`src/rtl/udma_spim_cmd_seq.sv`:
```
// uDMA SPI command sequencer: one-entry registered output stage plus hardware repeat loops.
// Commands recorded between RPT and RPT_END are replayed from a local buffer.
//
// state    | meaning
// S_PASS   | forward input words, watch for RPT
// S_RECORD | forward input words and store them in the loop buffer
// S_REPLAY | input stalled, loop buffer replayed remaining times
module udma_spim_cmd_seq #(
   parameter int         LOOP_DEPTH     = 8,
   parameter logic [3:0] RPT_OPCODE     = 4'hA,
   parameter logic [3:0] RPT_END_OPCODE = 4'hB
) (
   input  logic        clk_i,
   input  logic        rstn_i,
   input  logic [31:0] cmd_data_i,
   input  logic        cmd_valid_i,
   output logic        cmd_ready_o,
   output logic [31:0] udma_cmd_o,
   output logic        udma_cmd_valid_o,
   input  logic        udma_cmd_ready_i,
   input  logic        cfg_clr_i,
   output logic        busy_o,
   output logic        rpt_err_o
);

   localparam int PW = $clog2(LOOP_DEPTH);
   localparam int LW = PW + 1;

   typedef enum logic [1:0] {S_PASS, S_RECORD, S_REPLAY} state_t;

   state_t         state_q;
   logic [LW-1:0]  len_q;
   logic [PW-1:0]  rd_ptr_q;
   logic [15:0]    count_q;
   logic [15:0]    remaining_q;
   logic [31:0]    loop_buf [LOOP_DEPTH];

   logic [3:0] opcode;
   logic       slot_free;
   logic       accept;
   logic       is_rpt;
   logic       is_end;
   logic       buf_full;
   logic       rd_last;
   logic       buf_we;

   assign opcode      = cmd_data_i[31:28];
   assign is_rpt      = (opcode == RPT_OPCODE);
   assign is_end      = (opcode == RPT_END_OPCODE);
   assign slot_free   = ~udma_cmd_valid_o | udma_cmd_ready_i;
   assign cmd_ready_o = slot_free & (state_q != S_REPLAY) & ~cfg_clr_i;
   assign accept      = cmd_valid_i & cmd_ready_o;
   assign buf_full    = (len_q == LW'(LOOP_DEPTH));
   assign rd_last     = ({1'b0, rd_ptr_q} == (len_q - LW'(1)));
   assign buf_we      = accept & (state_q == S_RECORD) & ~is_rpt & ~is_end & ~buf_full;
   assign busy_o      = (state_q != S_PASS) | udma_cmd_valid_o;

   // Buffer needs no reset: len_q alone decides which entries are meaningful.
   always_ff @(posedge clk_i) begin
      if (buf_we) loop_buf[len_q[PW-1:0]] <= cmd_data_i;
   end

   always_ff @(posedge clk_i or negedge rstn_i) begin
      if (!rstn_i) begin
         state_q          <= S_PASS;
         len_q            <= '0;
         rd_ptr_q         <= '0;
         count_q          <= '0;
         remaining_q      <= '0;
         udma_cmd_o       <= '0;
         udma_cmd_valid_o <= 1'b0;
         rpt_err_o        <= 1'b0;
      end else if (cfg_clr_i) begin
         state_q          <= S_PASS;
         len_q            <= '0;
         rd_ptr_q         <= '0;
         remaining_q      <= '0;
         udma_cmd_valid_o <= 1'b0;
         rpt_err_o        <= 1'b0;
      end else begin
         // Drop valid once consumed; any load below overrides this.
         if (slot_free) udma_cmd_valid_o <= 1'b0;
         case (state_q)
            S_PASS: begin
               if (accept) begin
                  if (is_rpt) begin
                     count_q <= cmd_data_i[15:0];
                     len_q   <= '0;
                     state_q <= S_RECORD;
                  end else if (is_end) begin
                     rpt_err_o <= 1'b1;
                  end else begin
                     udma_cmd_o       <= cmd_data_i;
                     udma_cmd_valid_o <= 1'b1;
                  end
               end
            end
            S_RECORD: begin
               if (accept) begin
                  if (is_rpt) begin
                     rpt_err_o <= 1'b1;
                  end else if (is_end) begin
                     if (count_q <= 16'd1 || len_q == '0) begin
                        state_q <= S_PASS;
                     end else begin
                        remaining_q <= count_q - 16'd1;
                        rd_ptr_q    <= '0;
                        state_q     <= S_REPLAY;
                     end
                  end else begin
                     udma_cmd_o       <= cmd_data_i;
                     udma_cmd_valid_o <= 1'b1;
                     if (buf_full) begin
                        rpt_err_o <= 1'b1;
                        state_q   <= S_PASS;
                     end else begin
                        len_q <= len_q + LW'(1);
                     end
                  end
               end
            end
            S_REPLAY: begin
               if (slot_free) begin
                  udma_cmd_o       <= loop_buf[rd_ptr_q];
                  udma_cmd_valid_o <= 1'b1;
                  if (rd_last) begin
                     rd_ptr_q    <= '0;
                     remaining_q <= remaining_q - 16'd1;
                     if (remaining_q == 16'd1) state_q <= S_PASS;
                  end else begin
                     rd_ptr_q <= rd_ptr_q + PW'(1);
                  end
               end
            end
            default: state_q <= S_PASS;
         endcase
      end
   end

endmodule

```
`config.mk`:
```
export PLATFORM = ihp-sg13g2
export DESIGN_NAME = udma_spim_cmd_seq
export DESIGN_NICKNAME = d
export VERILOG_FILES = /design/src/rtl/udma_spim_cmd_seq.sv
export SDC_FILE = /design/constraint.sdc
export NUM_CORES = 1
export LEC_CHECK = 0
export BUFFER_PORTS_ARGS = -buffer_cell sg13g2_buf_4
export CORE_MARGIN = 20
export CORE_UTILIZATION = 45
export DETAILED_ROUTE_END_ITERATION = 10
export PLACE_DENSITY = 0.67
export SETUP_SLACK_MARGIN = 0.05
export SYNTH_ARGS = -nofsm -noshare
export SYNTH_HDL_FRONTEND = slang
export SYNTH_SLANG_ARGS = --single-unit
export TNS_END_PERCENT = 1
```
`constraint.sdc`:
```
create_clock -name clk_i -period 3.6 [get_ports clk_i]
set_input_delay 0.18 -clock clk_i [delete_from_list [all_inputs] [get_ports clk_i]]
set_output_delay 0.18 -clock clk_i [all_outputs]
set_load 0.05 [all_outputs]
```
# Word-level counts from Yosys, hierarchy flattened
# Memory sizes are Yosys's and may differ from the RTL's.
# Index checks and enable logic that the tools add are counted.
[totals]
register_bits = 75
ramBits = 256
input_bits = 37
word_cells = 131
mem_count = 1
[op_classes]
add_sub_neg = 5
n_lt_le_gt_ge = 1
eq_ne = 28
muxes = 59
bitwise = 14
reduce_logical = 15
[mem_list]
columns = ["name", "depth", "width", "read_ports", "rd_ports_with_merged_regs", "wr", "line_no", "text"]
rows = [
  ["loop_buf", 8, 32, 1, 0, 1, "36", "logic [31:0] loop_buf [LOOP_DEPTH];"],
]
[op_table]
columns = ["operator", "count"]
rows = [
  ["$mux W32", 4],
  ["$mux W16", 7],
  ["$pmux W32 S2", 1],
  ["$ne A3 B3 Y1 const B", 13],
  ["$pmux W16 S2", 1],
  ["$sub A16 B1 Y16 const B", 2],
  ["$mux W4", 7],
  ["$mux W2", 11],
  ["$mux W3", 7],
  ["$reduce_and A7 Y1", 3],
  ["$eq A16 B1 Y1 const B", 1],
  ["$le A16 B1 Y1 const B", 1],
  ["$mux W1", 16],
  ["$eq A4 B4 Y1 const B", 3],
  ["$ne A4 B4 Y1 const B", 3],
  ["$reduce_and A6 Y1", 2],
  ["$ne A2 B2 Y1 const B", 4],
  ["$pmux W4 S2", 1],
  ["$reduce_and A8 Y1", 1],
  ["$and A1 B1 Y1", 7],
  ["$pmux W2 S3", 1],
  ["$pmux W3 S2", 1],
  ["$reduce_bool A3 Y1", 2],
  ["$not A1 Y1", 5],
  ["other kinds (15)", 18],
]

# Depth between registers and ports, before layout
# Gate-level depths: netlist of run 1.
[depth]
depth_word = 11
mapped_depth = 13
depth_no_buf = 7

# Least setup slack after synthesis of run 1
# No wires, ideal clock.
[synth_timing]
kind = "reg2reg"
from = "register udma_cmd_valid_o"
to = "register remaining_q[13]"
arrival_time_ns = 1.378
required_time_ns = 3.478
slack_ns = 2.100
path_stages_with_launch = 12
n_path_buf = 4
period_less_slack_ns = 1.500
cell_sequence = "dfrbpq_1 -> nor2b_2 -> nor2_1 -> and2_1 -> a221oi_1 -> buf_4 -> nand2b_2 -> buf_8 -> or2_2 -> buf_8 -> buf_16 -> o21ai_1"
[synth_via]
elab_chain_cells = 7
elab_cells_between_ends = 8
classes_between = "2 x eq/ne; 5 x bitwise; 1 x reduce/logical"
[synth_rtl]
columns = ["element", "line_no", "text"]
rows = [
  ["start: declaration", "19", "output logic udma_cmd_valid_o,"],
  ["start signal: assignment", "71", "udma_cmd_valid_o <= 1'b0;"],
  ["start signal: assignment", "78", "udma_cmd_valid_o <= 1'b0;"],
  ["start signal: assignment", "82", "if (slot_free) udma_cmd_valid_o <= 1'b0;"],
  ["$not A1 Y1 (*)", "50", "assign slot_free = ~udma_cmd_valid_o | udma_cmd_ready_i;"],
  ["$or A1 B1 Y1 (*)", "50", ""],
  ["$and A1 B1 Y1 (2 in series)", "51", "assign cmd_ready_o = slot_free & (state_q != S_REPLAY) & ~cfg_clr_i;"],
  ["$and A1 B1 Y1", "52", "assign accept = cmd_valid_i & cmd_ready_o;"],
  ["$ne A3 B3 Y1 (no source line)", "n/a", ""],
  ["$reduce_and A7 Y1 (no source line) (*)", "n/a", ""],
  ["end signal: assignment", "106", "remaining_q <= count_q - 16'd1;"],
  ["end signal: assignment", "128", "remaining_q <= remaining_q - 16'd1;"],
  ["end: declaration", "35", "logic [15:0] remaining_q;"],
]
# Mark *: on every way between the ends. The rest lies on a longest branch, timed or not.
# A chain may end at the register's enable or synchronous reset.

# Final worst setup path of run 1
[layout_timing]
from = "register state_q[1]"
to = "memory loop_buf[5][4]"
[layout_via]
elab_chain_cells = 10
elab_cells_between_ends = 11
classes_between = "2 x eq/ne; 2 x mux; 7 x bitwise"
[layout_rtl]
columns = ["element", "line_no", "text"]
rows = [
  ["start: declaration", "31", "state_t state_q;"],
  ["start signal: assignment", "65", "state_q <= S_PASS;"],
  ["start signal: assignment", "74", "state_q <= S_PASS;"],
  ["start signal: assignment", "89", "state_q <= S_RECORD;"],
  ["$ne A2 B2 Y1", "51", ""],
  ["$and A1 B1 Y1 (2 in series)", "51", ""],
  ["$and A1 B1 Y1", "52", ""],
  ["$and A1 B1 Y1 (*) (4 in series)", "55", "assign buf_we = accept & (state_q == S_RECORD) & ~is_rpt & ~is_end & ~buf_full;"],
  ["$mux W1 (*)", "60", "if (buf_we) loop_buf[len_q[PW-1:0]] <= cmd_data_i;"],
  ["$mux W1 (implied by the code) (*)", "60", ""],
  ["end: declaration", "36", ""],
]
# Marks and branches as above.

==> flow_summary.toml, run 1 <==
[yosys]
syn_area_um2 = 28700
yosys.area.top_type_share_pct = 56.5
synthFlopType = "dfrbpq_1"
synth_comb_area_leader = "multiplexers"
ys_seq_area_share_pct = 56.5
synth_xor_area_share_pct = 0.708
synth.avg_cell_area_um2 = 23.5
synthDistinctLibCells = 39
ys_ff_latch = 331
synth_top_cell_by_area = "dfrbpq_1"
muxShareOfSynthArea_pct = 25.9
yosys_warnings = 1
synth_simple_gate_area_share_pct = 8.02
synth_area_leaders = "dfrbpq_1, mux2_1, mux4_1"
syn_inst = 1220
synth_compound_gate_area_share_pct = 4.56

[sta]
setup_viol = 0
max_clock_freq_mhz = 451
min_period_over_period_pct = 61.5
drv_fanout = 0
drv_slew = 0
hold_viol = 0
relSlewSlack_pct = 73.7
fin_setup_tns_ns = 0
fin_crit_ns = 2.22
clock_skew_ns = 0.0129
rsz0062_at_grt = "no"
worstMarginPinSlew_ns = 0.660

[clock_tree]
insertion_delay_ns = 0.32
ctsLongestPathBuffers = 3
cts.sink_count = 331
h-tree-depth = 3
cts_root_buffer = "buf_8"
clk_pin_slew_worst_paths_ns = 0.03
numCtsBuffers = 51
cts_tree = "done"
post-cts-setup-buffer-count = 0

[layout]
final_cells = 1628
antenna_cells = 0
n_fill_cell = 3226
nets = 1660
mostFrequentLayoutCell = "dfrbpq_1"
drive_gt1_share_pct = 8.97
syn_to_final_growth_pct = 18.2
final_util_pct = 54.0
layout_common_cells = "dfrbpq_1, mux2_1, tiehi"

[floorplan]
die_w_um = 293
start_util_pct = 45.7
fp.coreArea_um2 = 62900
dieHeight_um = 293
tap_cells = 0
rows = 66
pin_count = 73
die_area_um2 = 85600

[grt]
antenna_found_initial = 0
track_usage_pct = 7.68
gr-total-overflow = 0
grt_pass1_vias = 10600
grt_max_degree = 9
grt_pass1_wl_mm = 77.2

[setup_path]
r2r_end = "loop_buf[5][4]$_DFFE_PP_"
cp_max_fo = 8
worstRegToRegCells = 9
rr_startpoint = "state_q[1]$_DFFE_PN0P_"
path_class = "reg -> reg"
startpoint_type = "register"
worstPathArrival_ns = 2.41
reg2reg_slack_ns = 1.38
end_kind = "register"
required_ns = 3.80

[route]
vias = 9860
remaining_drc_errors = 0
routed_wl_mm = 50.5
wire_per_inst_um = 31.0
drt_iter0_markers = 375
drt_pass1_iterations = 4
vias_per_cell = 6.06
antenna_left = 0

[flow_run]
maxCapViolCount = 0

[placement]
dp_cells = 1569
buffer_ports.inserted = 72
gp_congestion = 0.480
dp_hpwl_mm = 37.9

[pwr]
power_uw = 10100
power.density_nw_per_um2 = 299
p_leak_uw = 2.04
peakVddDrop_mv = 6.55

[worst_hold_path]
min_path_cells = 2
min_from = "cmd_data_i[9]"
hp-class = "in -> reg"
hold_end = "loop_buf[6][9]$_DFFE_PP_"

[outcome]
status = "finished, final reports clean"
registers in the layout, summed over array words and instances, names as in the netlist:
name and flops:
count_q 16, len_q 4, loop_buf 256, rd_ptr_q 3, remaining_q 16, rpt_err_o 1
state_q 2, udma_cmd_o 32, udma_cmd_valid_o 1
how the worst max path moves through the flow:
stage                                  end                  startpoint  cells past startpoint
2_1_floorplan  remaining_q[13]$_DFFE_PN0P_  udma_cmd_valid_o$_DFF_PN0_                     11
3_3_place_gp      loop_buf[5][8]$_DFFE_PP_      state_q[1]$_DFFE_PN0P_                      9
3_5_place_dp     loop_buf[2][31]$_DFFE_PP_      state_q[1]$_DFFE_PN0P_                      8
4_1_cts          loop_buf[2][25]$_DFFE_PP_      state_q[1]$_DFFE_PN0P_                      8
5_1_grt          loop_buf[2][25]$_DFFE_PP_      state_q[1]$_DFFE_PN0P_                      8
6_report          loop_buf[5][4]$_DFFE_PP_      state_q[1]$_DFFE_PN0P_                      9
timing repair:
item                                   in CTS  in global routing
hold buffers                                1                  0
resized for setup                           0                  0
endpoints found under the hold margin       1                  0
setup endpoints to repair                   0                  0
kinds of logic (layout without fill, tap and decap cells):
kind of cell              Yosys count  in the layout
AOI/OAI and AO/OA                 141            141
muxes                             340            340
and+or+nand+nor                   262            262
buffers and inverters             131            284
xor gates and xnor gates           14             14
other                               1            256
DFF                               331            331
metal layers:
metal / up-vias / wire, µm / global-route usage (%)
Metal4: 2 / 617 / 0
Metal1: 5235 / - / -
Metal5: - / 6 / 0
Metal3: 92 / 22600 / 12.6
Metal2: 4531 / 27300 / 18.8
cell type report:
| class | count | area, µm² | share of cell area, % |
|---|---|---|---|
| Timing Repair Buffer | 221 | 2140 | 6.30 |
| Sequential cell | 331 | 16200 | 47.8 |
| Inverter | 5 | 29.0 | 0.0855 |
| Multi-Input combinational cell | 757 | 11300 | 33.2 |
| Clock buffer | 58 | 2430 | 7.18 |
| Tie cell | 256 | 1860 | 5.48 |
worst max-delay path: stages, from the launching register on:
cell      delay, ns
dfrbpq_1       0.23
buf_1          0.18
nor2_2         0.11
nand2_2        0.09
or2_1          0.15
nor2_1         0.16
nand4_1        0.50
buf_1          0.29
buf_1          0.21
mux2_1         0.18
synth_stat cells (all sizes together) (9+ instances only):
cell type and n:
buf 126, nor3 16, mux4 64, a21oi 17
nand3 40, nor2 40, o21ai 115, nand2b 48
mux2 276, dfrbpq 331, nand2 81, xor2 9
per-stage QoR:
step / hold WS (ns) / worst slack [ns] / area (µm²)
2_1_floorplan: 0.268 / 2.10 / 30600
3_3_place_gp: 0.274 / 1.47 / 31500
3_5_place_dp: 0.278 / 1.37 / 31500
4_1_cts: 0.0277 / 1.36 / 33900
5_1_grt: 0.0162 / 1.16 / 33900
6_report: 0.0562 / 1.38 / 33900
power breakdown:
group / internal, µW / total (µW) / switching [µW]
logic: 591 / 1340 / 752
registers: 5390 / 5540 / 142
clock network: 2150 / 3250 / 1100
Note: power is estimated with default switching activity, not from simulation.
==> run 2, diff against run 1 <==
--- a/config.mk
+++ b/config.mk
@@ -9,7 +9,7 @@
 export CORE_MARGIN = 20
 export CORE_UTILIZATION = 45
 export DETAILED_ROUTE_END_ITERATION = 10
-export PLACE_DENSITY = 0.67
+export PLACE_DENSITY = 0.69
 export SETUP_SLACK_MARGIN = 0.05
 export SYNTH_ARGS = -nofsm -noshare
 export SYNTH_HDL_FRONTEND = slang
==> constraint.sdc (replaced) <==
create_clock -name clk_i -period 1.9 [get_ports clk_i]
set_input_delay 0.095 -clock clk_i [delete_from_list [all_inputs] [get_ports clk_i]]
set_output_delay 0.095 -clock clk_i [all_outputs]
set_load 0.05 [all_outputs]
==> flow_summary.toml, run 2 (same netlist as run 1, synthesis figures left out) <==
[outcome]
status = "finished, final reports clean"

[sta]
clock_skew_ns = 0.00859
fin_setup_tns_ns = 0
rsz0062_at_grt = "no"
worstMarginPinSlew_ns = 0.411
drv_fanout = 0
relSlewSlack_pct = 83.6
drv_slew = 0
setup_viol = 0
max_clock_freq_mhz = 578
min_period_over_period_pct = 91.1
fin_crit_ns = 1.73
hold_viol = 0

[route]
antenna_left = 0
drt_pass1_iterations = 4
drt_iter0_markers = 374
vias = 10100
remaining_drc_errors = 0
wire_per_inst_um = 30.4
routed_wl_mm = 50.9
vias_per_cell = 6.05

[layout]
mostFrequentLayoutCell = "dfrbpq_1"
drive_gt1_share_pct = 10.1
nets = 1707
antenna_cells = 0
largest_reg_flops = 256
final_area_um2 = 34600
layout_common_cells = "dfrbpq_1, mux2_1, tiehi"
syn_to_final_growth_pct = 20.5
n_fill_cell = 3168

[setup_path]
r2r_end = "loop_buf[3][3]$_DFFE_PP_"
worstRegToRegCells = 7
reg2reg_slack_ns = 0.18
path_class = "in -> reg"
cp_max_fo = 8
required_ns = 2.09
end_kind = "register"
startpoint_type = "input port"
rr_startpoint = "state_q[1]$_DFFE_PN0P_"
worstPathArrival_ns = 1.93

[pwr]
power_switching_uw = 3770
power_frac_comb_pct = 13.5
peakVddDrop_mv = 24.6
cellInternalPower_uw = 15500
clockPowerShare_pct = 32.0
p_leak_uw = 2.01
sw_frac_of_total_pct = 19.6
power.density_nw_per_um2 = 556
pwr-share-seq_pct = 54.6

[floorplan]
die_area_um2 = 85600
dieHeight_um = 293
start_util_pct = 45.7
tap_cells = 0
die_w_um = 293
pin_count = 73
fp.coreArea_um2 = 62900
rows = 66

[grt]
grt_pass1_vias = 11000
antenna_found_initial = 0
grt_pass1_wl_mm = 78.3
track_usage_pct = 7.78
gr-total-overflow = 0
grt_max_degree = 9

[placement]
dp_hpwl_mm = 37.7
dpl_cell_area_um2 = 31700
gp_congestion = 0.486
buffer_ports.inserted = 72

[worst_hold_path]
hold_end = "udma_cmd_o[23]$_DFFE_PN0P_"
min_path_cells = 3
hp-class = "in -> reg"
min_from = "cmd_data_i[23]"

[clock_tree]
ctsLongestPathBuffers = 3
cts_resized = 0
h-tree-depth = 3
cts_tree = "done"
cts.sink_count = 331
cts_root_buffer = "buf_8"
numCtsBuffers = 51
clk_pin_slew_worst_paths_ns = 0.03
insertion_delay_ns = 0.32

[flow_run]
maxCapViolCount = 0
run 2: cell types whose count changed in the layout (fill, tap and decap cells not counted):
cell and change:
buf_4 +3, buf_1 -4, dlygate4sd3_1 +27, buf_8 +1
buf_2 +20
run 2: per-layer routing:
metal   routed length [µm]  vias up  global-route usage (%)
Metal1                   -     5338                       -
Metal2               27100     4637                    18.8
Metal3               23000      165                    12.8
Metal4                 896        0                  0.0504
Metal5                   0        -                       0
run 2: power groups by stage:
stage	Combinational (µW)	Sequential [µW]	Clock (µW)
floorplan	1380	10900	0
global placement	2540	10600	0
detailed placement	2550	10600	0
CTS	2600	10500	6190
global route	2800	10500	6410
finish	2590	10500	6150
run 2: how the worst max path moves through the flow:
stage               slack (ns)                        from  cells after the start                          end
floorplan                 0.40  udma_cmd_valid_o$_DFF_PN0_                     11  remaining_q[13]$_DFFE_PN0P_
global placement          0.21      state_q[1]$_DFFE_PN0P_                      8    loop_buf[4][21]$_DFFE_PP_
detailed placement        0.19      state_q[1]$_DFFE_PN0P_                      8    loop_buf[4][21]$_DFFE_PP_
CTS                       0.17      state_q[1]$_DFFE_PN0P_                      8    loop_buf[4][21]$_DFFE_PP_
global route              0.07      state_q[1]$_DFFE_PN0P_                      8    loop_buf[5][29]$_DFFE_PP_
finish                    0.17                   cfg_clr_i                      9     loop_buf[3][3]$_DFFE_PP_
run 2: timing repair:
action                     CTS  global route
setup buffers                0             2
hold endpoints to repair    60             0
hold buffers                28             0
setup endpoints to repair    0             9
run 2: metrics by stage:
stage / std cells / hold WS (ns) / worst slack (ns) / total power, µW / utilization, %
after CTS: 1673 / 0.00227 / 0.166 / 19300 / 55.0
final: 1675 / 0.0262 / 0.169 / 19200 / 55.0
after floorplan: 1475 / 0.192 / 0.400 / 12300 / -
after detailed placement: 1587 / 0.256 / 0.189 / 13100 / 50.4
after global placement: 1587 / 0.260 / 0.214 / 13100 / 50.4
after global routing: 1675 / 0.0113 / 0.0696 / 19800 / 55.0
run 2: final cells by class:
class,instances,area [µm²],area share [%]
flip-flops and latches,331,16200,46.9
multi-input cells,757,11300,32.5
repair buffers,268,2800,8.09
clock buffers,58,2430,7.04
tie cells,256,1860,5.37
inverters,5,29.0,0.0839
run 2: critical path: stages:
cell and delay, ns:
dlygate4sd3_1 0.38, buf_4 0.10, nor2_2 0.09, nand2_2 0.09
or2_1 0.14, nand2b_1 0.21, or4_1 0.38, buf_1 0.26
mux2_1 0.18
